This design was run with modified .lib files in place of the original ASAP7 PDK's. Gate delays, capacitances and power were changed (see the excerpt below), so these are not the results of the original ASAP7. The PDK's .lef, .gds and wire RC files are unchanged.

**config.mk**
```make
export PLATFORM = asap7
export DESIGN_NAME = pipe_hazard_ctrl_flat
export DESIGN_NICKNAME = d
export VERILOG_FILES = /design/src/rtl/pipe_pkg.sv /design/src/rtl/pipe_hazard_ctrl_if.sv /design/src/rtl/hazard_detect.sv /design/src/rtl/pipe_hazard_ctrl.sv /design/src/flat_wrapper.sv
export SDC_FILE = /design/constraint.sdc
export NUM_CORES = 1
export LEC_CHECK = 0
export BC_NLDM_LIB_FILES = /design/modified/asap7sc7p5t_AO_RVT_FF_nldm_211120.lib /design/modified/asap7sc7p5t_INVBUF_RVT_FF_nldm_220122.lib /design/modified/asap7sc7p5t_OA_RVT_FF_nldm_211120.lib /design/modified/asap7sc7p5t_SIMPLE_RVT_FF_nldm_211120.lib /design/modified/asap7sc7p5t_SEQ_RVT_FF_nldm_220123.lib
export BUFFER_PORTS_ARGS = -buffer_cell BUFx3_ASAP7_75t_R
export CORE_ASPECT_RATIO = 0.5
export CORE_UTILIZATION = 52
export CORNER = BC
export CTS_CLUSTER_DIAMETER = 10
export CTS_CLUSTER_SIZE = 40
export DETAILED_ROUTE_END_ITERATION = 12
export PLACE_DENSITY = 0.81
export SLEW_MARGIN = 25
export SYNTH_ARGS = -nofsm -noshare
export SYNTH_HDL_FRONTEND = slang
export SYNTH_SLANG_ARGS = --single-unit
```
**constraint.sdc**
```tcl
# times in ps, capacitances in fF
create_clock -name clk -period 383 [get_ports clk]
set_clock_uncertainty 20 [all_clocks]
set_input_delay 76.6 -clock clk [delete_from_list [all_inputs] [get_ports clk]]
set_output_delay 76.6 -clock clk [all_outputs]
set_load 1 [all_outputs]
```
**src/rtl/pipe_pkg.sv**
```systemverilog
// Shared definitions for the pipeline hazard controller and the stage registers.
//   state_e : controller FSM encoding (RUN / MEM_WAIT / FAULT)
//   REG_W   : default register-address width
//   ctrl_t  : control bundle driven into PC and the stage registers. The field
//             order fixes the bit positions (pc_write is the MSB, pc_sel the LSB).
//   CTRL_*  : canned bundles for each priority level
package pipe_pkg;

  localparam int REG_W = 3;

  typedef enum logic [1:0] {
    RUN      = 2'd0,
    MEM_WAIT = 2'd1,
    FAULT    = 2'd2
  } state_e;

  typedef struct packed {
    logic pc_write;      // [8] 0 = PC holds
    logic if_id_write;   // [7] 0 = IF/ID holds
    logic id_ex_hold;    // [6] 1 = ID/EX holds
    logic ex_mem_hold;   // [5] 1 = EX/MEM holds
    logic if_id_flush;   // [4] clear IF/ID to a bubble
    logic id_ex_flush;   // [3] clear ID/EX to a bubble
    logic ex_mem_flush;  // [2] clear EX/MEM to a bubble
    logic mem_wb_flush;  // [1] clear MEM/WB to a bubble
    logic pc_sel;        // [0] 1 = PC loads the JEQ target
  } ctrl_t;

  localparam int CTRL_W = $bits(ctrl_t);

  localparam ctrl_t CTRL_RESET = '0;

  localparam ctrl_t CTRL_NORMAL = '{pc_write: 1'b1, if_id_write: 1'b1, default: 1'b0};

  // Freeze the front end and EX/MEM while memory is busy; WB receives a bubble.
  localparam ctrl_t CTRL_MEM_WAIT = '{id_ex_hold: 1'b1, ex_mem_hold: 1'b1,
                                      mem_wb_flush: 1'b1, default: 1'b0};

  // Redirect fetch and kill the three instructions younger than the branch.
  localparam ctrl_t CTRL_TAKEN = '{pc_write: 1'b1, if_id_write: 1'b1, if_id_flush: 1'b1,
                                   id_ex_flush: 1'b1, ex_mem_flush: 1'b1, pc_sel: 1'b1,
                                   default: 1'b0};

  // Hold PC and IF/ID one cycle and insert a single bubble into EX.
  localparam ctrl_t CTRL_LOAD_USE = '{id_ex_flush: 1'b1, default: 1'b0};

  // Freeze everything; nothing moves until reset.
  localparam ctrl_t CTRL_FAULT = '{id_ex_hold: 1'b1, ex_mem_hold: 1'b1, default: 1'b0};

endpackage

```
**src/rtl/pipe_hazard_ctrl_if.sv**
```systemverilog
// Signal bundle between the pipeline datapath and the hazard controller.
//   master : datapath side - drives ID/EX/MEM status, receives controls
//   slave  : controller side - receives status, drives controls, fault,
//            stall count and the FSM state (debug visibility)
interface pipe_hazard_ctrl_if #(
  parameter int REG_W = pipe_pkg::REG_W,
  parameter int CNT_W = 16
);
  import pipe_pkg::*;

  // Pipeline status
  logic [REG_W-1:0] id_rs1;
  logic [REG_W-1:0] id_rs2;
  logic             id_use1;
  logic             id_use2;
  logic             ex_mem_read;
  logic [REG_W-1:0] ex_rd;
  logic             mem_jeq;
  logic             mem_zero;
  logic             mem_req;
  logic             mem_ready;

  // Controls
  logic             pc_write;
  logic             if_id_write;
  logic             id_ex_hold;
  logic             ex_mem_hold;
  logic             if_id_flush;
  logic             id_ex_flush;
  logic             ex_mem_flush;
  logic             mem_wb_flush;
  logic             pc_sel;
  logic             fault;
  logic [CNT_W-1:0] stall_count;
  state_e           state;

  modport master (
    output id_rs1, id_rs2, id_use1, id_use2, ex_mem_read, ex_rd,
           mem_jeq, mem_zero, mem_req, mem_ready,
    input  pc_write, if_id_write, id_ex_hold, ex_mem_hold, if_id_flush,
           id_ex_flush, ex_mem_flush, mem_wb_flush, pc_sel, fault,
           stall_count, state
  );

  modport slave (
    input  id_rs1, id_rs2, id_use1, id_use2, ex_mem_read, ex_rd,
           mem_jeq, mem_zero, mem_req, mem_ready,
    output pc_write, if_id_write, id_ex_hold, ex_mem_hold, if_id_flush,
           id_ex_flush, ex_mem_flush, mem_wb_flush, pc_sel, fault,
           stall_count, state
  );

endinterface

```
**src/rtl/hazard_detect.sv**
```systemverilog
// Purely combinational hazard decode.
//   id_rs1_i/id_rs2_i, id_use1_i/id_use2_i : sources read by the ID instruction
//   ex_mem_read_i, ex_rd_i                  : load in EX and its destination
//   mem_jeq_i, mem_zero_i                   : JEQ resolution in MEM
//   load_use_o                              : ID needs a value the EX load has not produced
//   taken_o                                 : JEQ in MEM is taken
module hazard_detect #(
  parameter int REG_W = pipe_pkg::REG_W
) (
  input  logic [REG_W-1:0] id_rs1_i,
  input  logic [REG_W-1:0] id_rs2_i,
  input  logic             id_use1_i,
  input  logic             id_use2_i,
  input  logic             ex_mem_read_i,
  input  logic [REG_W-1:0] ex_rd_i,
  input  logic             mem_jeq_i,
  input  logic             mem_zero_i,
  output logic             load_use_o,
  output logic             taken_o
);

  // Every register address takes part in the compare; no register is treated
  // as a hardwired zero, so a load to r0 still stalls a dependent reader.
  assign load_use_o = ex_mem_read_i &
                      ((id_use1_i & (ex_rd_i == id_rs1_i)) |
                       (id_use2_i & (ex_rd_i == id_rs2_i)));

  assign taken_o = mem_jeq_i & mem_zero_i;

endmodule

```
**src/rtl/pipe_hazard_ctrl.sv**
```systemverilog
// Central hazard and sequencing controller for the five-stage pipeline.
//   clk     : pipeline clock
//   rst     : asynchronous, active-high reset
//   ctl_if  : slave side of pipe_hazard_ctrl_if (status in, controls out)
// Priority of the control bundle: FAULT > memory wait > taken JEQ > load-use > normal.
// Controls are combinational from state and inputs; state, wait counter,
// fault flag and stall counter are registered.
module pipe_hazard_ctrl #(
  parameter int REG_W   = pipe_pkg::REG_W,
  parameter int TIMEOUT = 15,
  parameter int CNT_W   = 16
) (
  input  logic              clk,
  input  logic              rst,
  pipe_hazard_ctrl_if.slave ctl_if
);
  import pipe_pkg::*;

  // Wide enough to hold TIMEOUT itself.
  localparam int              WAIT_W      = (TIMEOUT < 1) ? 1 : $clog2(TIMEOUT + 1);
  localparam logic [WAIT_W-1:0] TIMEOUT_CNT = WAIT_W'(TIMEOUT);

  state_e             state_q, state_d;
  logic [WAIT_W-1:0]  wait_q, wait_d;
  logic               fault_q, fault_d;
  logic [CNT_W-1:0]   stall_q, stall_d;
  logic               load_use;
  logic               taken;
  logic               mem_wait;
  ctrl_t              ctrl;

  hazard_detect #(.REG_W(REG_W)) u_hazard_detect (
    .id_rs1_i      (ctl_if.id_rs1),
    .id_rs2_i      (ctl_if.id_rs2),
    .id_use1_i     (ctl_if.id_use1),
    .id_use2_i     (ctl_if.id_use2),
    .ex_mem_read_i (ctl_if.ex_mem_read),
    .ex_rd_i       (ctl_if.ex_rd),
    .mem_jeq_i     (ctl_if.mem_jeq),
    .mem_zero_i    (ctl_if.mem_zero),
    .load_use_o    (load_use),
    .taken_o       (taken)
  );

  assign mem_wait = ctl_if.mem_req & ~ctl_if.mem_ready;

  // ---------------------------------------------------------------------------
  // FSM state register
  // ---------------------------------------------------------------------------
  // NOTE: sequential state uses non-blocking assignments so every register
  // samples the pre-edge value of every other register.
  always_ff @(posedge clk or posedge rst) begin
    if (rst) state_q <= RUN;
    else     state_q <= state_d;
  end

  // ---------------------------------------------------------------------------
  // FSM next state and wait counter
  // ---------------------------------------------------------------------------
  // wait_q holds the number of memory-wait cycles already completed, so the
  // cycle in which it equals TIMEOUT is wait cycle TIMEOUT+1; still no ready
  // there means the wait has exceeded the limit.
  always_comb begin
    // NOTE: defaults first so no path through the case leaves a variable
    // unassigned, which would otherwise infer a latch.
    state_d = state_q;
    wait_d  = '0;
    unique case (state_q)
      RUN, MEM_WAIT: begin
        if (mem_wait) begin
          if (wait_q == TIMEOUT_CNT) begin
            state_d = FAULT;
          end else begin
            state_d = MEM_WAIT;
            wait_d  = wait_q + WAIT_W'(1);
          end
        end else begin
          state_d = RUN;
        end
      end
      FAULT:   state_d = FAULT;
      default: state_d = RUN;
    endcase
  end

  always_ff @(posedge clk or posedge rst) begin
    if (rst) wait_q <= '0;
    else     wait_q <= wait_d;
  end

  // ---------------------------------------------------------------------------
  // FSM outputs: control priority mux
  // ---------------------------------------------------------------------------
  // Reset forces the bundle to all-zero asynchronously so the pipeline is
  // frozen from the moment reset rises, not from the next edge.
  always_comb begin
    ctrl = CTRL_NORMAL;
    if (state_q == FAULT) ctrl = CTRL_FAULT;
    else if (mem_wait)    ctrl = CTRL_MEM_WAIT;  // also wins over an illegal MemReq+MemJeq
    else if (taken)       ctrl = CTRL_TAKEN;     // load-use is moot: ID is being flushed
    else if (load_use)    ctrl = CTRL_LOAD_USE;
    if (rst)              ctrl = CTRL_RESET;
  end

  // ---------------------------------------------------------------------------
  // Sticky fault flag
  // ---------------------------------------------------------------------------
  assign fault_d = fault_q | (state_d == FAULT);

  always_ff @(posedge clk or posedge rst) begin
    if (rst) fault_q <= 1'b0;
    else     fault_q <= fault_d;
  end

  // ---------------------------------------------------------------------------
  // Saturating stall counter: counts every cycle the PC is held. A taken
  // branch keeps pc_write high, so its flush cycle is not counted.
  // ---------------------------------------------------------------------------
  always_comb begin
    stall_d = stall_q;
    if (!ctrl.pc_write && (stall_q != '1)) stall_d = stall_q + CNT_W'(1);
  end

  always_ff @(posedge clk or posedge rst) begin
    if (rst) stall_q <= '0;
    else     stall_q <= stall_d;
  end

  // ---------------------------------------------------------------------------
  // Drive the interface
  // ---------------------------------------------------------------------------
  assign ctl_if.pc_write     = ctrl.pc_write;
  assign ctl_if.if_id_write  = ctrl.if_id_write;
  assign ctl_if.id_ex_hold   = ctrl.id_ex_hold;
  assign ctl_if.ex_mem_hold  = ctrl.ex_mem_hold;
  assign ctl_if.if_id_flush  = ctrl.if_id_flush;
  assign ctl_if.id_ex_flush  = ctrl.id_ex_flush;
  assign ctl_if.ex_mem_flush = ctrl.ex_mem_flush;
  assign ctl_if.mem_wb_flush = ctrl.mem_wb_flush;
  assign ctl_if.pc_sel       = ctrl.pc_sel;
  assign ctl_if.fault        = fault_q;
  assign ctl_if.stall_count  = stall_q;
  assign ctl_if.state        = state_q;

endmodule

```
**src/flat_wrapper.sv**
```systemverilog
// flat-port wrapper written by rule: the top's interface ports become plain ports
module pipe_hazard_ctrl_flat import pipe_pkg::*;
#(
  parameter int REG_W   = pipe_pkg::REG_W,
  parameter int TIMEOUT = 15,
  parameter int CNT_W   = 16
)
  (clk, rst, ctl_if_id_rs1, ctl_if_id_rs2, ctl_if_id_use1, ctl_if_id_use2, ctl_if_ex_mem_read, ctl_if_ex_rd, ctl_if_mem_jeq, ctl_if_mem_zero, ctl_if_mem_req, ctl_if_mem_ready, ctl_if_pc_write, ctl_if_if_id_write, ctl_if_id_ex_hold, ctl_if_ex_mem_hold, ctl_if_if_id_flush, ctl_if_id_ex_flush, ctl_if_ex_mem_flush, ctl_if_mem_wb_flush, ctl_if_pc_sel, ctl_if_fault, ctl_if_stall_count, ctl_if_state);
  pipe_hazard_ctrl_if #(.REG_W(REG_W), .CNT_W(CNT_W)) ctl_if_i ();
  input  logic clk;
  input  logic rst;
  input wire logic [$bits(ctl_if_i.id_rs1)-1:0] ctl_if_id_rs1;
  input wire logic [$bits(ctl_if_i.id_rs2)-1:0] ctl_if_id_rs2;
  input wire logic [$bits(ctl_if_i.id_use1)-1:0] ctl_if_id_use1;
  input wire logic [$bits(ctl_if_i.id_use2)-1:0] ctl_if_id_use2;
  input wire logic [$bits(ctl_if_i.ex_mem_read)-1:0] ctl_if_ex_mem_read;
  input wire logic [$bits(ctl_if_i.ex_rd)-1:0] ctl_if_ex_rd;
  input wire logic [$bits(ctl_if_i.mem_jeq)-1:0] ctl_if_mem_jeq;
  input wire logic [$bits(ctl_if_i.mem_zero)-1:0] ctl_if_mem_zero;
  input wire logic [$bits(ctl_if_i.mem_req)-1:0] ctl_if_mem_req;
  input wire logic [$bits(ctl_if_i.mem_ready)-1:0] ctl_if_mem_ready;
  output wire logic [$bits(ctl_if_i.pc_write)-1:0] ctl_if_pc_write;
  output wire logic [$bits(ctl_if_i.if_id_write)-1:0] ctl_if_if_id_write;
  output wire logic [$bits(ctl_if_i.id_ex_hold)-1:0] ctl_if_id_ex_hold;
  output wire logic [$bits(ctl_if_i.ex_mem_hold)-1:0] ctl_if_ex_mem_hold;
  output wire logic [$bits(ctl_if_i.if_id_flush)-1:0] ctl_if_if_id_flush;
  output wire logic [$bits(ctl_if_i.id_ex_flush)-1:0] ctl_if_id_ex_flush;
  output wire logic [$bits(ctl_if_i.ex_mem_flush)-1:0] ctl_if_ex_mem_flush;
  output wire logic [$bits(ctl_if_i.mem_wb_flush)-1:0] ctl_if_mem_wb_flush;
  output wire logic [$bits(ctl_if_i.pc_sel)-1:0] ctl_if_pc_sel;
  output wire logic [$bits(ctl_if_i.fault)-1:0] ctl_if_fault;
  output wire logic [$bits(ctl_if_i.stall_count)-1:0] ctl_if_stall_count;
  output wire logic [$bits(ctl_if_i.state)-1:0] ctl_if_state;
  assign ctl_if_i.id_rs1 = ctl_if_id_rs1;
  assign ctl_if_i.id_rs2 = ctl_if_id_rs2;
  assign ctl_if_i.id_use1 = ctl_if_id_use1;
  assign ctl_if_i.id_use2 = ctl_if_id_use2;
  assign ctl_if_i.ex_mem_read = ctl_if_ex_mem_read;
  assign ctl_if_i.ex_rd = ctl_if_ex_rd;
  assign ctl_if_i.mem_jeq = ctl_if_mem_jeq;
  assign ctl_if_i.mem_zero = ctl_if_mem_zero;
  assign ctl_if_i.mem_req = ctl_if_mem_req;
  assign ctl_if_i.mem_ready = ctl_if_mem_ready;
  assign ctl_if_pc_write = ctl_if_i.pc_write;
  assign ctl_if_if_id_write = ctl_if_i.if_id_write;
  assign ctl_if_id_ex_hold = ctl_if_i.id_ex_hold;
  assign ctl_if_ex_mem_hold = ctl_if_i.ex_mem_hold;
  assign ctl_if_if_id_flush = ctl_if_i.if_id_flush;
  assign ctl_if_id_ex_flush = ctl_if_i.id_ex_flush;
  assign ctl_if_ex_mem_flush = ctl_if_i.ex_mem_flush;
  assign ctl_if_mem_wb_flush = ctl_if_i.mem_wb_flush;
  assign ctl_if_pc_sel = ctl_if_i.pc_sel;
  assign ctl_if_fault = ctl_if_i.fault;
  assign ctl_if_stall_count = ctl_if_i.stall_count;
  assign ctl_if_state = ctl_if_i.state;
  pipe_hazard_ctrl #(.REG_W(REG_W), .TIMEOUT(TIMEOUT), .CNT_W(CNT_W)) u_core (.clk(clk), .rst(rst), .ctl_if(ctl_if_i));
endmodule
```
**asap7_excerpts/config.mk**
```make
# Some lines of asap7/config.mk
# The design's config.mk overrides what is set with ?=.
export DONT_USE_CELLS          = *x1p*_ASAP7* *xp*_ASAP7*
export DONT_USE_CELLS          += SDF* ICG*
export IO_PLACER_H             ?= M4
export IO_PLACER_V             ?= M5
export PLACE_DENSITY ?= 0.60
export MIN_ROUTING_LAYER       ?= M2
export MIN_CLK_ROUTING_LAYER   ?= M4
export MAX_ROUTING_LAYER       ?= M7
```
**asap7_excerpts/tech.lef**
```lef
# Some lines of asap7/lef/asap7_tech_1x_201209.lef
LAYER M2
  TYPE ROUTING ;
  DIRECTION HORIZONTAL ;
  WIDTH 0.018 ;
  PITCH 0.045 0.036 ;
END M2
LAYER M3
  TYPE ROUTING ;
  DIRECTION VERTICAL ;
  PITCH 0.036 ;
  WIDTH 0.018 ;
END M3
LAYER M4
  TYPE ROUTING ;
  DIRECTION HORIZONTAL ;
  PITCH 0.048 ;
  WIDTH 0.024 ;
END M4
LAYER M5
  TYPE ROUTING ;
  DIRECTION VERTICAL ;
  PITCH 0.048 ;
  WIDTH 0.024 ;
END M5
LAYER M6
  TYPE ROUTING ;
  DIRECTION HORIZONTAL ;
  PITCH 0.064 ;
  WIDTH 0.032 ;
END M6
LAYER M7
  TYPE ROUTING ;
  DIRECTION VERTICAL ;
  PITCH 0.064 ;
  WIDTH 0.032 ;
  TYPE ROUTING ;
  DIRECTION VERTICAL ;
END M7
# Some lines of asap7/lef/asap7sc7p5t_28_R_1x_220121a.lef
SITE asap7sc7p5t
  CLASS CORE ;
  SIZE 0.054 BY 0.270 ;
END asap7sc7p5t
```
**asap7_excerpts/setRC.tcl**
```tcl
# Some lines of asap7/setRC.tcl
# kohm/um and fF/um, for estimates until the routed wires are extracted.
set_layer_rc -layer M2 -resistance 4.62311E-02 -capacitance 1.84542E-01
set_layer_rc -layer M3 -resistance 3.63251E-02 -capacitance 1.53955E-01
set_layer_rc -layer M4 -resistance 2.03083E-02 -capacitance 1.89434E-01
set_layer_rc -layer M5 -resistance 1.93005E-02 -capacitance 1.71593E-01
set_layer_rc -layer M6 -resistance 1.18619E-02 -capacitance 1.76146E-01
set_layer_rc -layer M7 -resistance 1.25311E-02 -capacitance 1.47030E-01
set_wire_rc -signal -resistance 3.23151E-02 -capacitance 1.73323E-01
set_wire_rc -clock -resistance 5.13971E-02 -capacitance 1.44549E-01
```
**asap7_excerpts/modified/cells.lib**
```liberty
/* modified .lib (not the original values) */
/* Excerpt of the modified library that the flow read. Cells: for some kinds of gate, the type with
   the most total area after synthesis of the first run. Some cells of the worst setup path after
   layout of the first run are included. Some of that path's arcs have their delay table, with only
   the index points near the path's slews and loads. Where several tables fit an arc's edges, the
   slowest sets its delay; tables that set no delay on this path are left out. The other tables are
   samples, cut to their first index points. Units and nominal conditions, the same in each file,
   are given once. Other cells, attributes and tables are omitted. */
/* /design/modified/asap7sc7p5t_AO_RVT_FF_nldm_211120.lib (modified) */
library (asap7sc7p5t_AO_RVT_FF_nldm_211120) {
  delay_model : table_lookup;
  capacitive_load_unit (1,ff);
  leakage_power_unit : "1pW";
  time_unit : "1ps";
  voltage_unit : "1V";
  nom_voltage : 0.77;
  lu_table_template (delay_template_7x7_x1) {
    variable_1 : input_net_transition;
    variable_2 : total_output_net_capacitance;
  }
  power_lut_template (power_template_7x7_x1) {
    variable_1 : input_transition_time;
    variable_2 : total_output_net_capacitance;
  }
  cell (AO221x2_ASAP7_75t_R) {
    area : 0.16038;
    pin (Y) {
      direction : output;
      function : "(A1 * A2) + (B1 * B2) + (C)";
      timing () {
        related_pin : "B2";
        timing_sense : positive_unate;
        timing_type : combinational;
        when : "(A1 * !A2 * B1 * !C)";
        cell_fall (delay_template_7x7_x1) {
          index_1 ("5, 10, 20");
          index_2 ("1.44, 2.88");
          values ( \
            "45.4727, 50.9991", \
            "47.7757, 53.33", \
            "53.0906, 58.6316" \
          );
        }
      }
    }
    pin (A1) {
      direction : input;
      capacitance : 0.492507;
    }
    pin (A2) {
      direction : input;
      capacitance : 0.460063;
    }
    pin (B1) {
      direction : input;
      capacitance : 0.536391;
    }
    pin (B2) {
      direction : input;
      capacitance : 0.504903;
    }
    pin (C) {
      direction : input;
      capacitance : 0.501958;
    }
  }
  cell (AOI21x1_ASAP7_75t_R) {
    area : 0.11664;
    leakage_power () {
      value : 30.7012;
    }
    pin (Y) {
      direction : output;
      function : "(!A1 * !B) + (!A2 * !B)";
      internal_power () {
        related_pin : "B";
        when : "(!A1 * !A2)";
        rise_power (power_template_7x7_x1) {
          index_1 ("5, 10, 20");
          index_2 ("0.36, 0.72, 1.44");
          values ( \
            "0.220864, 0.224116, 0.227495", \
            "0.217147, 0.218951, 0.222134", \
            "0.220034, 0.220679, 0.221837" \
          );
        }
      }
    }
    pin (A1) {
      direction : input;
      capacitance : 1.1654;
    }
    pin (A2) {
      direction : input;
      capacitance : 1.02438;
    }
    pin (B) {
      direction : input;
      capacitance : 1.16712;
    }
  }
}
/* /design/modified/asap7sc7p5t_INVBUF_RVT_FF_nldm_220122.lib (modified) */
library (asap7sc7p5t_INVBUF_RVT_FF_nldm_211120) {
  lu_table_template (delay_template_7x7_x1) {
    variable_1 : input_net_transition;
    variable_2 : total_output_net_capacitance;
  }
  cell (BUFx2_ASAP7_75t_R) {
    area : 0.0729;
    leakage_power () {
      value : 51.3174;
    }
    pin (Y) {
      direction : output;
      function : "A";
    }
    pin (A) {
      direction : input;
      capacitance : 0.519338;
    }
  }
  cell (BUFx3_ASAP7_75t_R) {
    area : 0.08748;
    pin (Y) {
      direction : output;
      function : "A";
      timing () {
        related_pin : "A";
        timing_sense : positive_unate;
        timing_type : combinational;
        cell_rise (delay_template_7x7_x1) {
          index_1 ("20, 40");
          index_2 ("1.44, 2.88, 5.76");
          values ( \
            "20.7314, 22.9185, 26.7167", \
            "25.4101, 27.6783, 31.5193" \
          );
        }
      }
    }
    pin (A) {
      direction : input;
      capacitance : 0.624162;
    }
  }
  cell (INVx1_ASAP7_75t_R) {
    area : 0.04374;
    leakage_power () {
      value : 16.3081;
    }
    pin (Y) {
      direction : output;
      function : "!A";
    }
    pin (A) {
      direction : input;
      capacitance : 0.629019;
    }
  }
  cell (INVx5_ASAP7_75t_R) {
    area : 0.10206;
    pin (Y) {
      direction : output;
      function : "!A";
      timing () {
        related_pin : "A";
        timing_sense : negative_unate;
        timing_type : combinational;
        cell_fall (delay_template_7x7_x1) {
          index_1 ("10, 20, 40, 80");
          index_2 ("2.88, 5.76");
          values ( \
            "9.10356, 12.2081", \
            "11.3473, 15.5138", \
            "14.105, 19.6876", \
            "17.253, 24.6792" \
          );
        }
      }
    }
    pin (A) {
      direction : input;
      capacitance : 2.97015;
    }
  }
}
/* /design/modified/asap7sc7p5t_OA_RVT_FF_nldm_211120.lib (modified) */
library (asap7sc7p5t_OA_RVT_FF_nldm_211120) {
  lu_table_template (delay_template_7x7_x1) {
    variable_1 : input_net_transition;
    variable_2 : total_output_net_capacitance;
  }
  cell (OAI21x1_ASAP7_75t_R) {
    area : 0.11664;
    leakage_power () {
      value : 34.7983;
    }
    pin (Y) {
      direction : output;
      function : "(!A1 * !A2) + (!B)";
      timing () {
        related_pin : "A1";
        timing_sense : negative_unate;
        timing_type : combinational;
        cell_rise (delay_template_7x7_x1) {
          index_1 ("5, 10, 20");
          index_2 ("0.72, 1.44, 2.88");
          values ( \
            "14.7908, 18.5077, 25.6992", \
            "17.7113, 21.3699, 28.5834", \
            "22.5853, 27.1105, 34.8376" \
          );
        }
      }
    }
    pin (A1) {
      direction : input;
      capacitance : 1.15247;
    }
    pin (A2) {
      direction : input;
      capacitance : 1.0034;
    }
    pin (B) {
      direction : input;
      capacitance : 1.28237;
    }
  }
}
/* /design/modified/asap7sc7p5t_SIMPLE_RVT_FF_nldm_211120.lib (modified) */
library (asap7sc7p5t_SIMPLE_RVT_FF_nldm_250407) {
  lu_table_template (delay_template_7x7) {
    variable_1 : input_net_transition;
    variable_2 : total_output_net_capacitance;
  }
  power_lut_template (power_template_7x7) {
    variable_1 : input_transition_time;
    variable_2 : total_output_net_capacitance;
  }
  cell (AND3x1_ASAP7_75t_R) {
    area : 0.08748;
    cell_leakage_power : 36.1101;
    leakage_power () {
      value : 36.1101;
    }
    pin (Y) {
      direction : output;
      function : "(A * B * C)";
      timing () {
        related_pin : "A";
        timing_sense : positive_unate;
        timing_type : combinational;
        cell_rise (delay_template_7x7) {
          index_1 ("5, 10");
          index_2 ("0.72, 1.44, 2.88");
          values ( \
            "16.5154, 19.1996, 23.783", \
            "17.8321, 20.5013, 25.0776" \
          );
        }
      }
    }
    pin (A) {
      direction : input;
      capacitance : 0.849319;
    }
    pin (B) {
      direction : input;
      capacitance : 0.796181;
    }
    pin (C) {
      direction : input;
      capacitance : 0.839042;
    }
  }
  cell (NAND2x1_ASAP7_75t_R) {
    area : 0.08748;
    cell_leakage_power : 25.558;
    leakage_power () {
      value : 25.558;
    }
    pin (Y) {
      direction : output;
      function : "(!A) + (!B)";
    }
    pin (A) {
      direction : input;
      capacitance : 1.13293;
    }
    pin (B) {
      direction : input;
      capacitance : 1.13458;
    }
  }
  cell (NAND2x2_ASAP7_75t_R) {
    area : 0.1458;
    pin (Y) {
      direction : output;
      function : "(!A) + (!B)";
      timing () {
        related_pin : "B";
        timing_sense : negative_unate;
        timing_type : combinational;
        cell_rise (delay_template_7x7) {
          index_1 ("10, 20");
          index_2 ("2.88, 5.76");
          values ( \
            "11.4478, 16.0187", \
            "14.7799, 19.8565" \
          );
        }
      }
    }
    pin (A) {
      direction : input;
      capacitance : 2.20404;
    }
    pin (B) {
      direction : input;
      capacitance : 2.33285;
    }
  }
  cell (NOR2x1_ASAP7_75t_R) {
    area : 0.08748;
    cell_leakage_power : 23.3952;
    leakage_power () {
      value : 23.3952;
    }
    pin (Y) {
      direction : output;
      function : "(!A * !B)";
      timing () {
        related_pin : "A";
        timing_sense : negative_unate;
        timing_type : combinational;
        cell_rise (delay_template_7x7) {
          index_1 ("5, 10, 20");
          index_2 ("0.72, 1.44");
          values ( \
            "12.5619, 16.0593", \
            "14.8183, 18.4274", \
            "17.7253, 22.0283" \
          );
        }
      }
    }
    pin (A) {
      direction : input;
      capacitance : 1.01318;
    }
    pin (B) {
      direction : input;
      capacitance : 1.0269;
    }
  }
  cell (OR3x1_ASAP7_75t_R) {
    area : 0.08748;
    cell_leakage_power : 47.3244;
    leakage_power () {
      value : 47.3244;
    }
    pin (Y) {
      direction : output;
      function : "(A) + (B) + (C)";
      timing () {
        related_pin : "A";
        timing_sense : positive_unate;
        timing_type : combinational;
        cell_rise (delay_template_7x7) {
          index_1 ("5, 10, 20");
          index_2 ("0.72, 1.44, 2.88");
          values ( \
            "12.3821, 14.962, 19.7976", \
            "14.1263, 16.7095, 21.5544", \
            "16.5089, 19.1292, 24.0405" \
          );
        }
      }
    }
    pin (A) {
      direction : input;
      capacitance : 0.745212;
    }
    pin (B) {
      direction : input;
      capacitance : 0.699033;
    }
    pin (C) {
      direction : input;
      capacitance : 0.736746;
    }
  }
  cell (TIEHIx1_ASAP7_75t_R) {
    area : 0.04374;
    cell_leakage_power : 0.441071;
    leakage_power () {
      value : 0.441071;
    }
    pin (H) {
      direction : output;
      function : "1";
    }
  }
  cell (XNOR2x2_ASAP7_75t_R) {
    area : 0.16038;
    cell_leakage_power : 80.2698;
    leakage_power () {
      value : 80.2698;
    }
    pin (Y) {
      direction : output;
      function : "(A * B) + (!A * !B)";
      timing () {
        related_pin : "A";
        timing_sense : non_unate;
        timing_type : combinational;
        cell_rise (delay_template_7x7) {
          index_1 ("5, 10");
          index_2 ("1.44, 2.88, 5.76");
          values ( \
            "31.5177, 34.9641, 41.1517", \
            "33.2739, 36.7285, 42.9099" \
          );
        }
      }
      internal_power () {
        related_pin : "B";
        rise_power (power_template_7x7) {
          index_1 ("5, 10, 20");
          index_2 ("1.44, 2.88, 5.76");
          values ( \
            "1.29407, 1.31449, 1.33183", \
            "1.28171, 1.30091, 1.3193", \
            "1.27422, 1.2938, 1.31236" \
          );
        }
      }
    }
    pin (A) {
      direction : input;
      capacitance : 1.20129;
    }
    pin (B) {
      direction : input;
      capacitance : 1.12592;
    }
  }
}
/* /design/modified/asap7sc7p5t_SEQ_RVT_FF_nldm_220123.lib (modified) */
library (asap7sc7p5t_SEQ_RVT_FF_nldm_220123) {
  lu_table_template (delay_template_7x7) {
    variable_1 : input_net_transition;
    variable_2 : total_output_net_capacitance;
  }
  power_lut_template (passive_power_template_7x1) {
    variable_1 : input_transition_time;
  }
  cell (DFFASRHQNx1_ASAP7_75t_R) {
    area : 0.37908;
    leakage_power () {
      value : 104.869;
    }
    pin (QN) {
      direction : output;
      function : "IQN";
      timing () {
        related_pin : "CLK";
        timing_sense : non_unate;
        timing_type : rising_edge;
        cell_rise (delay_template_7x7) {
          index_1 ("40, 80, 160");
          index_2 ("1.44, 2.88, 5.76, 11.52");
          values ( \
            "54.4722, 61.0057, 71.8454, 90.311", \
            "60.2403, 66.7698, 77.6029, 96.0784", \
            "67.6838, 74.2146, 85.0547, 103.484" \
          );
        }
      }
    }
    pin (CLK) {
      direction : input;
      capacitance : 0.679255;
      internal_power () {
        when : "(!D * !RESETN * !SETN * !QN)";
        rise_power (passive_power_template_7x1) {
          index_1 ("5, 10, 20");
          values ( \
            "0.304395, 0.299991, 0.295725" \
          );
        }
      }
    }
    pin (D) {
      direction : input;
      capacitance : 0.841629;
    }
    pin (RESETN) {
      direction : input;
      capacitance : 1.08393;
    }
    pin (SETN) {
      direction : input;
      capacitance : 1.57202;
    }
    ff (IQN,IQNN) {
      clear : "!SETN";
      clocked_on : "CLK";
      next_state : "!D";
      preset : "!RESETN";
    }
  }
}
```
# results with the modified .lib
* The excerpt's cells in the synthesized netlist of the first run *
instances and area
  cell type         number  area of all instances (sq um)
  DFFASRHQNx1       23      8.719
  XNOR2x2           13      2.085
  AOI21x1           9       1.050
  INVx1             21      0.919
  AND3x1            8       0.700
  NAND2x1           6       0.525
  OR3x1             6       0.525
  OAI21x1           4       0.467
  NOR2x1            5       0.437
  BUFx2             4       0.292
  AO221x2           1       0.160
  INVx5             1       0.102
  TIEHIx1           1       0.044
  other types (13)  29      3.251
  total             131     19.275

* Slew, load and delay along the final worst setup path of the first run *
Loads are pin plus wire capacitance. Wire resistance can move a delay away from a plain table lookup.

launch
  path kind = register to output
  launch clock arrival = 50.2 ps

arc by arc
  cell type    timing arc  edge in and out  input wire delay (ps)  slew at the input (ps)  fanout  load (fF)  arc delay (ps)  arrival at the output (ps)
  DFFASRHQNx1  CLK -> QN   rise -> rise     0.0                    44.4                    2       3.73       64.7            114.9
  INVx5        A -> Y      rise -> fall     0.3                    37.1                    3       2.59       13.1            128.3
  AO221x2      B2 -> Y     fall -> fall     0.3                    16.8                    3       2.31       54.7            183.3
  AO21x2       B -> Y      fall -> fall     0.1                    23.9                    2       1.18       41.1            224.5
  BUFx3        A -> Y      fall -> fall     0.1                    14.3                    1       2.48       21.2            245.8
  NAND2x2      B -> Y      fall -> rise     0.2                    10.2                    4       3.51       12.3            258.4
  BUFx3        A -> Y      rise -> rise     0.5                    22.0                    1       1.16       20.7            279.6

at the end point
  arrival = 279.7 ps
  required time = 286.4 ps
  path slack = 6.7 ps

# results with the modified .lib
==> flow_metrics.tcl, run 1 <==
set metrics [dict create \
    status "finished clean" \
    via_count 1338 \
    synth_area_sq_um 19.3 \
    end_kind "primary output" \
    layout_commonest_cell "BUFx3" \
    synthFlopType "DFFASRHQNx1" \
    drt_iter0_drc 26 \
    routed_wl_microns 331 \
    cts.path.max_buffers 2 \
    cap_violations 0 \
    yosysSeqAreaShare_pct 45.2 \
    num_io_pins 46 \
    dieHeight_microns 6.31 \
    final_util_pct 74.1 \
    rows 15 \
    relSlewSlack_pct 69.6 \
    powerDensity_mw_per_mm2 5060 \
    setup.worst_path.start_class "register" \
    fmax_mhz 2660 \
    max-vdd-ir-drop_v 0.00171 \
    r2r_end "u_core.ctl_if.stall_count[8]$_DFFE_PP0P_" \
    reg2regPathDepth 7 \
    setup.worst_path.end "ctl_if_pc_write" \
    fillCellCount 186 \
    dp_hpwl_microns 281 \
    gp_congestion 0.544 \
    ys_types 26 \
    grt_pass1_vias 1348 \
    htree_levels 1 \
    cts_tree "done" \
    drcViolationCount 0 \
    final_cell_mix "BUFx3 (52), DFFASRHQNx1 (23), TIEHIx1 (23)" \
    diodes 0 \
    floorplan.initialDensity_pct 55.8 \
    numClockSinks 23 \
    r2r_slack_ps 22 \
    p_leak_nw 9.20 \
    synth.avg_cell_area_sq_um 0.147 \
    crit_fanout 4 \
    fin_setup_tns_ps 0 \
    worst_pin_slew_ps 97.4 \
    clk_root_buffer_cell "BUFx2" \
    fin_crit_sh_pct 98.3 \
    async_flop_share_pct 100 \
    rsz0062_at_grt "false" \
    grt_pass1_wl_microns 556 \
    final_hold_viol_count 0 \
    setup_violations 0 \
    path_clk_slew_ps 44 \
    final_max_slew_viol_count 0 \
    cp-startpoint "u_core.ctl_if.state[1]$_DFF_PP0_" \
    fp.dieW_microns 10.6 \
    die_area_sq_um 66.9 \
    cts_hold_buf 0 \
    ant_nets 0 \
    area_growth_pct 32.8 \
    core_area_sq_um 34.6 \
    hold_class "reg -> reg" \
    path_class "reg -> out" \
    layout.nets 224 \
    wl_per_cell_microns 1.41 \
    drt-pass1-iter-count 2 \
    grt_max_degree 24 \
    crit_required_ps 286 \
    fin_crit_ps 376 \
    grt_usage_pct 6.27 \
    port-buffer-count 45 \
    ys_ff_latch 23 \
    arrival_ps 280 \
    vias_per_cell 5.69 \
    ys_warn_count 1 \
    drive_gt1_share_pct 44.4 \
    syn_inst 131 \
    r2r_start "u_core.ctl_if.stall_count[0]$_DFFE_PP0P_" \
    grt_overflow_total 0 \
    clk_latency_ps 52 \
    numCtsBuffers 3 \
    hold_depth 1 \
]
==> Yosys cell counts, types with 2 or more instances <==
| library cell | count | share of area [%] |
|---|---|---|
| DFFASRHQNx1 | 23 | 45 |
| INVx1 | 21 | 4.8 |
| XNOR2x2 | 13 | 11 |
| AOI21x1 | 9 | 5.4 |
| AND3x1 | 8 | 3.6 |
| AND4x1 | 6 | 3.2 |
| NAND2x1 | 6 | 2.7 |
| OR3x1 | 6 | 2.7 |
| NOR2x1 | 5 | 2.3 |
| BUFx2 | 4 | 1.5 |
| INVx2 | 4 | 1.2 |
| OAI21x1 | 4 | 2.4 |
| AND2x2 | 3 | 1.4 |
| NOR2x2 | 3 | 2.3 |
| OR2x2 | 3 | 1.4 |
| OR4x1 | 2 | 1.1 |
| XNOR2x1 | 2 | 1.8 |
==> logic make-up after synthesis <==
kind of cell,Yosys count,synth area share [%]
other cells,1,0.227
xor+xnor,16,13.5
flops,23,45.2
simple gates,42,20.6
compound gates,17,10.4
buf+inv,32,10.1
==> how the worst min path moves through the flow <==
stage | slack [ps] | endpoint | startpoint
2_1_floorplan | 24 | u_core.ctl_if.stall_count[15]$_DFFE_PP0P_ | u_core.ctl_if.stall_count[15]$_DFFE_PP0P_
3_3_place_gp | 26 | u_core.ctl_if.stall_count[15]$_DFFE_PP0P_ | u_core.ctl_if.stall_count[15]$_DFFE_PP0P_
3_5_place_dp | 26 | u_core.ctl_if.stall_count[15]$_DFFE_PP0P_ | u_core.ctl_if.stall_count[15]$_DFFE_PP0P_
4_1_cts | 25 | u_core.ctl_if.stall_count[15]$_DFFE_PP0P_ | u_core.ctl_if.stall_count[15]$_DFFE_PP0P_
5_1_grt | 28 | u_core.ctl_if.stall_count[15]$_DFFE_PP0P_ | u_core.ctl_if.stall_count[15]$_DFFE_PP0P_
6_report | 25 | u_core.ctl_if.stall_count[15]$_DFFE_PP0P_ | u_core.ctl_if.stall_count[15]$_DFFE_PP0P_
==> registers in the layout, summed over array words and instances (netlist names) <==
name	flops
u_core.ctl_if.stall_count	16
u_core.ctl_if.fault	1
u_core.wait_q	4
u_core.ctl_if.state	2
==> routing by layer <==
| layer | GRT usage, % | wire [microns] |
|---|---|---|
| M7 | 0 | 0 |
| M6 | 0 | 0 |
| M5 | 2.86 | 22 |
| M4 | 2.87 | 34 |
| M3 | 12.5 | 160 |
| M2 | 12.6 | 114 |
==> power breakdown <==
| part | internal (mW) | switching [mW] | leakage (nW) |
|---|---|---|---|
| registers | 0.0607 | 0.000648 | 1.49 |
| clock network | 0.0125 | 0.0343 | 0.101 |
| logic | 0.0111 | 0.0104 | 7.61 |
==> critical path, stage by stage, from the launching register on <==
cell and delay [ps]:
DFFASRHQNx1 65, INVx5 13, AO221x2 55, AO21x2 41
BUFx3 21, NAND2x2 12, BUFx3 21
==> cell type report <==
cell class	instances	area, sq um	share of cell area [%]
flip-flops and latches	23	8.72	34.1
multi-input cells	75	8.62	33.7
repair buffers	54	4.84	18.9
inverters	26	1.25	4.90
tie cells	23	1.01	3.93
well taps	30	0.875	3.42
clock buffers	3	0.219	0.854
clock inverters	1	0.0729	0.285
==> per-stage QoR <==
stage               worst slack, ps  hold WS [ps]  cell area [sq um]  std cells  total power [mW]
finish                         6.68          25.3               25.6        235             0.130
CTS                           0.951          25.4               25.5        234             0.130
detailed placement             9.06          26.1               25.2        230            0.0845
global placement               10.6          25.8               25.2        230            0.0843
global route                  0.308          27.7               25.6        235             0.134
floorplan                      13.7          24.2               20.2        153            0.0755
==> timing repair <==
item / in CTS / in global routing
setup buffers: 0 / 1
gates resized for setup: 0 / 1
endpoints found under the setup margin: 0 / 2
Power figures use the tool's default switching activity.
==> run 2, diff against run 1 <==
Settings changed: CELL_PAD_IN_SITES_DETAIL_PLACEMENT set to 0, CELL_PAD_IN_SITES_GLOBAL_PLACEMENT set to 1, CORE_UTILIZATION 52 to 41.
# results with the modified .lib
==> run 2 against run 1 <==
Against the previous run:
- worst setup slack better by 3.6 ps
- sequential power hardly changed
- critical path type unchanged
- maximum frequency is 0.95% higher
==> flow_metrics.tcl, run 2 (synthesized netlist as in run 1, its figures left out) <==
set metrics [dict create \
    status "finished clean" \
    cp_slowest_stage_delay_ps 66 \
    ant_nets 0 \
    layout_commonest_cell "BUFx3" \
    grt_usage_pct 5.39 \
    setup.worst_path.start_class "register" \
    dieHeight_microns 6.85 \
    max-vdd-ir-drop_v 0.00177 \
    setup_ws_ps 10.2 \
    cts_tree "done" \
    top_layer "M5" \
    drcViolationCount 0 \
    cts.path.max_buffers 2 \
    holdWs_ps 25.0 \
    crit_required_ps 286 \
    drt-pass1-iter-count 2 \
    hold_depth 1 \
    num_io_pins 46 \
    largest_reg_flops 16 \
    arrival_ps 276 \
    end_kind "primary output" \
    path_class "reg -> out" \
    numCtsBuffers 3 \
    final_max_slew_viol_count 0 \
    fmax_mhz 2680 \
    cts_hold_buf 0 \
    area_growth_pct 32.4 \
    crit_fanout 4 \
    worstPathCellList "INVx5 -> AO221x2 -> AO21x2 -> NAND2x1 -> BUFx3" \
    final_util_pct 57.5 \
    clk_root_buffer_cell "BUFx2" \
    worst_pin_slew_ps 97.8 \
    grt_overflow_total 0 \
    via_count 1334 \
    fp.dieW_microns 11.7 \
    powerDensity_mw_per_mm2 5130 \
    routed_wl_microns 342 \
    dp_hpwl_microns 288 \
    reg2regPathDepth 8 \
    final_cell_mix "BUFx3 (52), DFFASRHQNx1 (23), TIEHIx1 (23)" \
    layout.nets 223 \
    floorplan.initialDensity_pct 43.4 \
    fin_crit_sh_pct 97.3 \
    die_area_sq_um 80.1 \
    fin_setup_tns_ps 0 \
    post-place-ws_ps 1.44 \
    drt_iter0_drc 15 \
    power.total_mw 0.131 \
    cp_slowest_cell "DFFASRHQNx1" \
    route.m3.wl_microns 157 \
    clk_latency_ps 52 \
    rows 17 \
    cts-resized-gates 0 \
    grt_pass1_vias 1361 \
    final_hold_viol_count 0 \
    path_clk_slew_ps 47 \
    grt_pass1_wl_microns 575 \
    gp_congestion 0.510 \
    m2_length_microns 125 \
    dr_wl_m4_microns 43 \
    drive_gt1_share_pct 43.6 \
    diodes 0 \
    hold_class "reg -> reg" \
    fillCellCount 251 \
    fin_crit_ps 373 \
    grt_max_degree 24 \
    htree_levels 1 \
    cts_setup_buffers 0 \
    setup_violations 0 \
    numClockSinks 23 \
    core_area_sq_um 44.4 \
    vias_per_cell 5.61 \
    rsz0062_at_grt "false" \
    wl_per_cell_microns 1.44 \
    p_leak_nw 8.95 \
    relSlewSlack_pct 69.4 \
    port-buffer-count 45 \
    cap_violations 0 \
]
## run 2: per-stage QoR
step | area, sq um | cells
after floorplan | 20.2 | 153
after global routing | 25.5 | 238
final | 25.5 | 238
after CTS | 25.5 | 238
after global placement | 25.2 | 234
after detailed placement | 25.2 | 234
## run 2: cell type report
| cell class | instances | area [sq um] | area share, % |
|---|---|---|---|
| Sequential cell | 23 | 8.72 | 34.2 |
| Clock buffer | 3 | 0.219 | 0.857 |
| Timing Repair Buffer | 53 | 4.69 | 18.4 |
| Tie cell | 23 | 1.01 | 3.94 |
| Clock inverter | 1 | 0.0729 | 0.286 |
| Inverter | 26 | 1.25 | 4.91 |
| Tap cell | 34 | 0.991 | 3.89 |
| Multi-Input combinational cell | 75 | 8.56 | 33.5 |
## run 2: where the power goes
group | leakage [nW] | internal [mW] | switching [mW] | total (mW)
Sequential | 1.49 | 0.0607 | 0.000627 | 0.0613
Clock | 0.101 | 0.0125 | 0.0353 | 0.0478
Combinational | 7.35 | 0.0113 | 0.0105 | 0.0218
## run 2: routing by layer
| metal | up-vias | track usage (%) |
|---|---|---|
| M4 | 24 | 3.64 |
| M1 | 529 | - |
| M5 | 0 | 1.93 |
| M2 | 709 | 10.6 |
| M6 | 0 | 0 |
| M7 | - | 0 |
| M3 | 72 | 10.4 |
## run 2: critical path: cells and delay by family (launching register included)
kind                   cells  cell delay, ps
DFF                        1              66
buffers and inverters      2              36
AOI/OAI and AO/OA          2             102
and+or+nand+nor            1              20
## run 2: final timing paths
check / slack [ps] / to / from
setup / recovery: 10 / ctl_if_if_id_write / u_core.ctl_if.state[1]$_DFF_PP0_
hold / removal: 25 / u_core.ctl_if.stall_count[15]$_DFFE_PP0P_ / u_core.ctl_if.stall_count[15]$_DFFE_PP0P_
setup reg to reg: 21 / u_core.ctl_if.stall_count[2]$_DFFE_PP0P_ / u_core.ctl_if.state[1]$_DFF_PP0_
hold reg to reg: 25 / u_core.ctl_if.stall_count[15]$_DFFE_PP0P_ / u_core.ctl_if.stall_count[15]$_DFFE_PP0P_
max in group asynchronous: 271 / u_core.ctl_if.stall_count[0]$_DFFE_PP0P_ / rst
min in group asynchronous: 42 / u_core.ctl_if.state[1]$_DFF_PP0_ / rst
==> run 3, diff against run 2 <==
Settings changed: CORE_UTILIZATION 41 to 42, CTS_BUF_LIST set to BUFx4_ASAP7_75t_R BUFx8_ASAP7_75t_R, PLACE_DENSITY 0.81 to 0.83.
# results with the modified .lib
==> run 3 against run 2 <==
Against the previous run:
- clock-buffer cell count unchanged
- critical path depth unchanged
- first-iteration DRC count up 130%
- highest routed layer unchanged
==> flow_metrics.tcl, run 3 (synthesized netlist as in run 1, its figures left out) <==
set metrics [dict create \
    path_depth 5 \
    cp_top_family "compound AO/OA/AOI/OAI gates" \
    port-buffer-count 45 \
    diodes 0 \
    cap_violations 0 \
    htree_levels 1 \
    setup_violations 0 \
    p_leak_nw 8.90 \
    critPathBufInv 2 \
    grt_max_degree 24 \
    rsz0062_at_grt "false" \
    layout.nets 221 \
    grt_usage_pct 5.75 \
    dieHeight_microns 6.79 \
    cp_slowest_stage_delay_ps 62 \
    path_class "reg -> out" \
    setup_ws_ps 12.8 \
    vias_per_cell 5.68 \
    floorplan.initialDensity_pct 44.2 \
    status "finished clean" \
    area_growth_pct 31.9 \
    post-place-ws_ps 2.52 \
    arrival_ps 274 \
    gp_congestion 0.508 \
    layout_commonest_cell "BUFx3" \
    reg2regPathDepth 7 \
    fin_setup_tns_ps 0 \
    drive_gt1_share_pct 43.1 \
    numClockSinks 23 \
    cts_tree "done" \
    power_frac_comb_pct 15.5 \
    final_cell_area_sq_um 25.4 \
    drt-pass1-iter-count 2 \
    setup.worst_path.start_class "register" \
    power_switching_mw 0.0460 \
    fp.dieW_microns 11.6 \
    largest_reg_flops 16 \
    max-vdd-ir-drop_v 0.00221 \
    dp.cells 232 \
    end_kind "primary output" \
    switching_share_pct 33.3 \
    num_io_pins 46 \
    cts_setup_buffers 0 \
    p_int_mw 0.0924 \
    crit_required_ps 286 \
    placed_area_sq_um 25.0 \
    final_hold_viol_count 0 \
    cts-resized-gates 0 \
    final_util_pct 58.3 \
    worst_pin_slew_ps 98.2 \
    cts_hold_buf 0 \
    drcViolationCount 0 \
    sequentialPowerShare_pct 44.1 \
    hold_class "reg -> reg" \
    cts.path.max_buffers 2 \
    grt_overflow_total 0 \
    via_count 1341 \
    p_clk_share_pct 40.4 \
    route.m3.wl_microns 177 \
    final_max_slew_viol_count 0 \
    hold_depth 1 \
    worstPathCellList "INVx5 -> AO221x2 -> AO21x2 -> NAND2x1 -> BUFx3" \
    grt_pass1_vias 1345 \
    wl_per_cell_microns 1.47 \
    relSlewSlack_pct 69.3 \
    fin_cells 236 \
    holdWs_ps 25.7 \
    rows 17 \
    ant_nets 0 \
    path_clk_slew_ps 28 \
    cp_slowest_cell "DFFASRHQNx1" \
    core_area_sq_um 43.6 \
    routed_wl_microns 346 \
    dp_hpwl_microns 288 \
    dr_wl_m4_microns 22 \
    top_layer "M5" \
    drt_iter0_drc 35 \
    powerDensity_mw_per_mm2 5440 \
    clk_root_buffer_cell "BUFx4" \
    grt_pass1_wl_microns 576 \
    m2_length_microns 118 \
    final_cell_mix "BUFx3 (50), DFFASRHQNx1 (23), TIEHIx1 (23)" \
    die_area_sq_um 78.6 \
    crit_fanout 4 \
    fin_crit_ps 370 \
    fin_crit_sh_pct 96.7 \
    numCtsBuffers 3 \
    power.total_mw 0.138 \
    fmax_mhz 2700 \
    clk_latency_ps 56 \
]
run 3: changes by cell type in the layout (fill, tap and decap cells not counted):
cell,previous run,this run
BUFx2,3,0
BUFx3,52,50
BUFx4,0,3
run 3: area by class of cell:
type,count,area (sq um)
tie cells,23,1.01
well taps,34,0.991
multi-input cells,75,8.56
clock inverters,1,0.0729
flip-flops and latches,23,8.72
fillers,262,18.2
repair buffers,51,4.52
clock buffers,3,0.306
inverters,26,1.25
run 3: worst reg2reg max path, delay by kind of cell, from the launching register on:
kind            cells  stage delay (ps)
buf+inv             1               29
flops               1               64
compound gates      1               51
xor+xnor            1               36
simple gates        4              148
run 3: power by group through the flow:
stage,registers [mW],clock network [mW],logic [mW]
2_1_floorplan,0.0632,0,0.0123
3_3_place_gp,0.0630,0,0.0213
3_5_place_dp,0.0630,0,0.0214
4_1_cts,0.0611,0.0565,0.0215
5_1_grt,0.0611,0.0591,0.0223
6_report,0.0611,0.0559,0.0214
run 3: routing by layer:
metal | global-route usage, % | vias to the layer above
M3 | 12.1 | 72
M2 | 11.0 | 709
M5 | 3.15 | 0
M1 | - | 525
M4 | 2.03 | 35
M6 | 0 | 0
M7 | 0 | -
run 3: path summary, 6_finish.rpt:
path / start / to / slack, ps
max: u_core.ctl_if.state[1]$_DFF_PP0_ / ctl_if_pc_write / 13
min: u_core.ctl_if.stall_count[15]$_DFFE_PP0P_ / u_core.ctl_if.stall_count[15]$_DFFE_PP0P_ / 26
max reg2reg: u_core.ctl_if.stall_count[0]$_DFFE_PP0P_ / u_core.ctl_if.stall_count[5]$_DFFE_PP0P_ / 24
min reg2reg: u_core.ctl_if.stall_count[15]$_DFFE_PP0P_ / u_core.ctl_if.stall_count[15]$_DFFE_PP0P_ / 26
max in group asynchronous: rst / u_core.ctl_if.stall_count[0]$_DFFE_PP0P_ / 273
min in group asynchronous: rst / u_core.ctl_if.state[1]$_DFF_PP0_ / 40
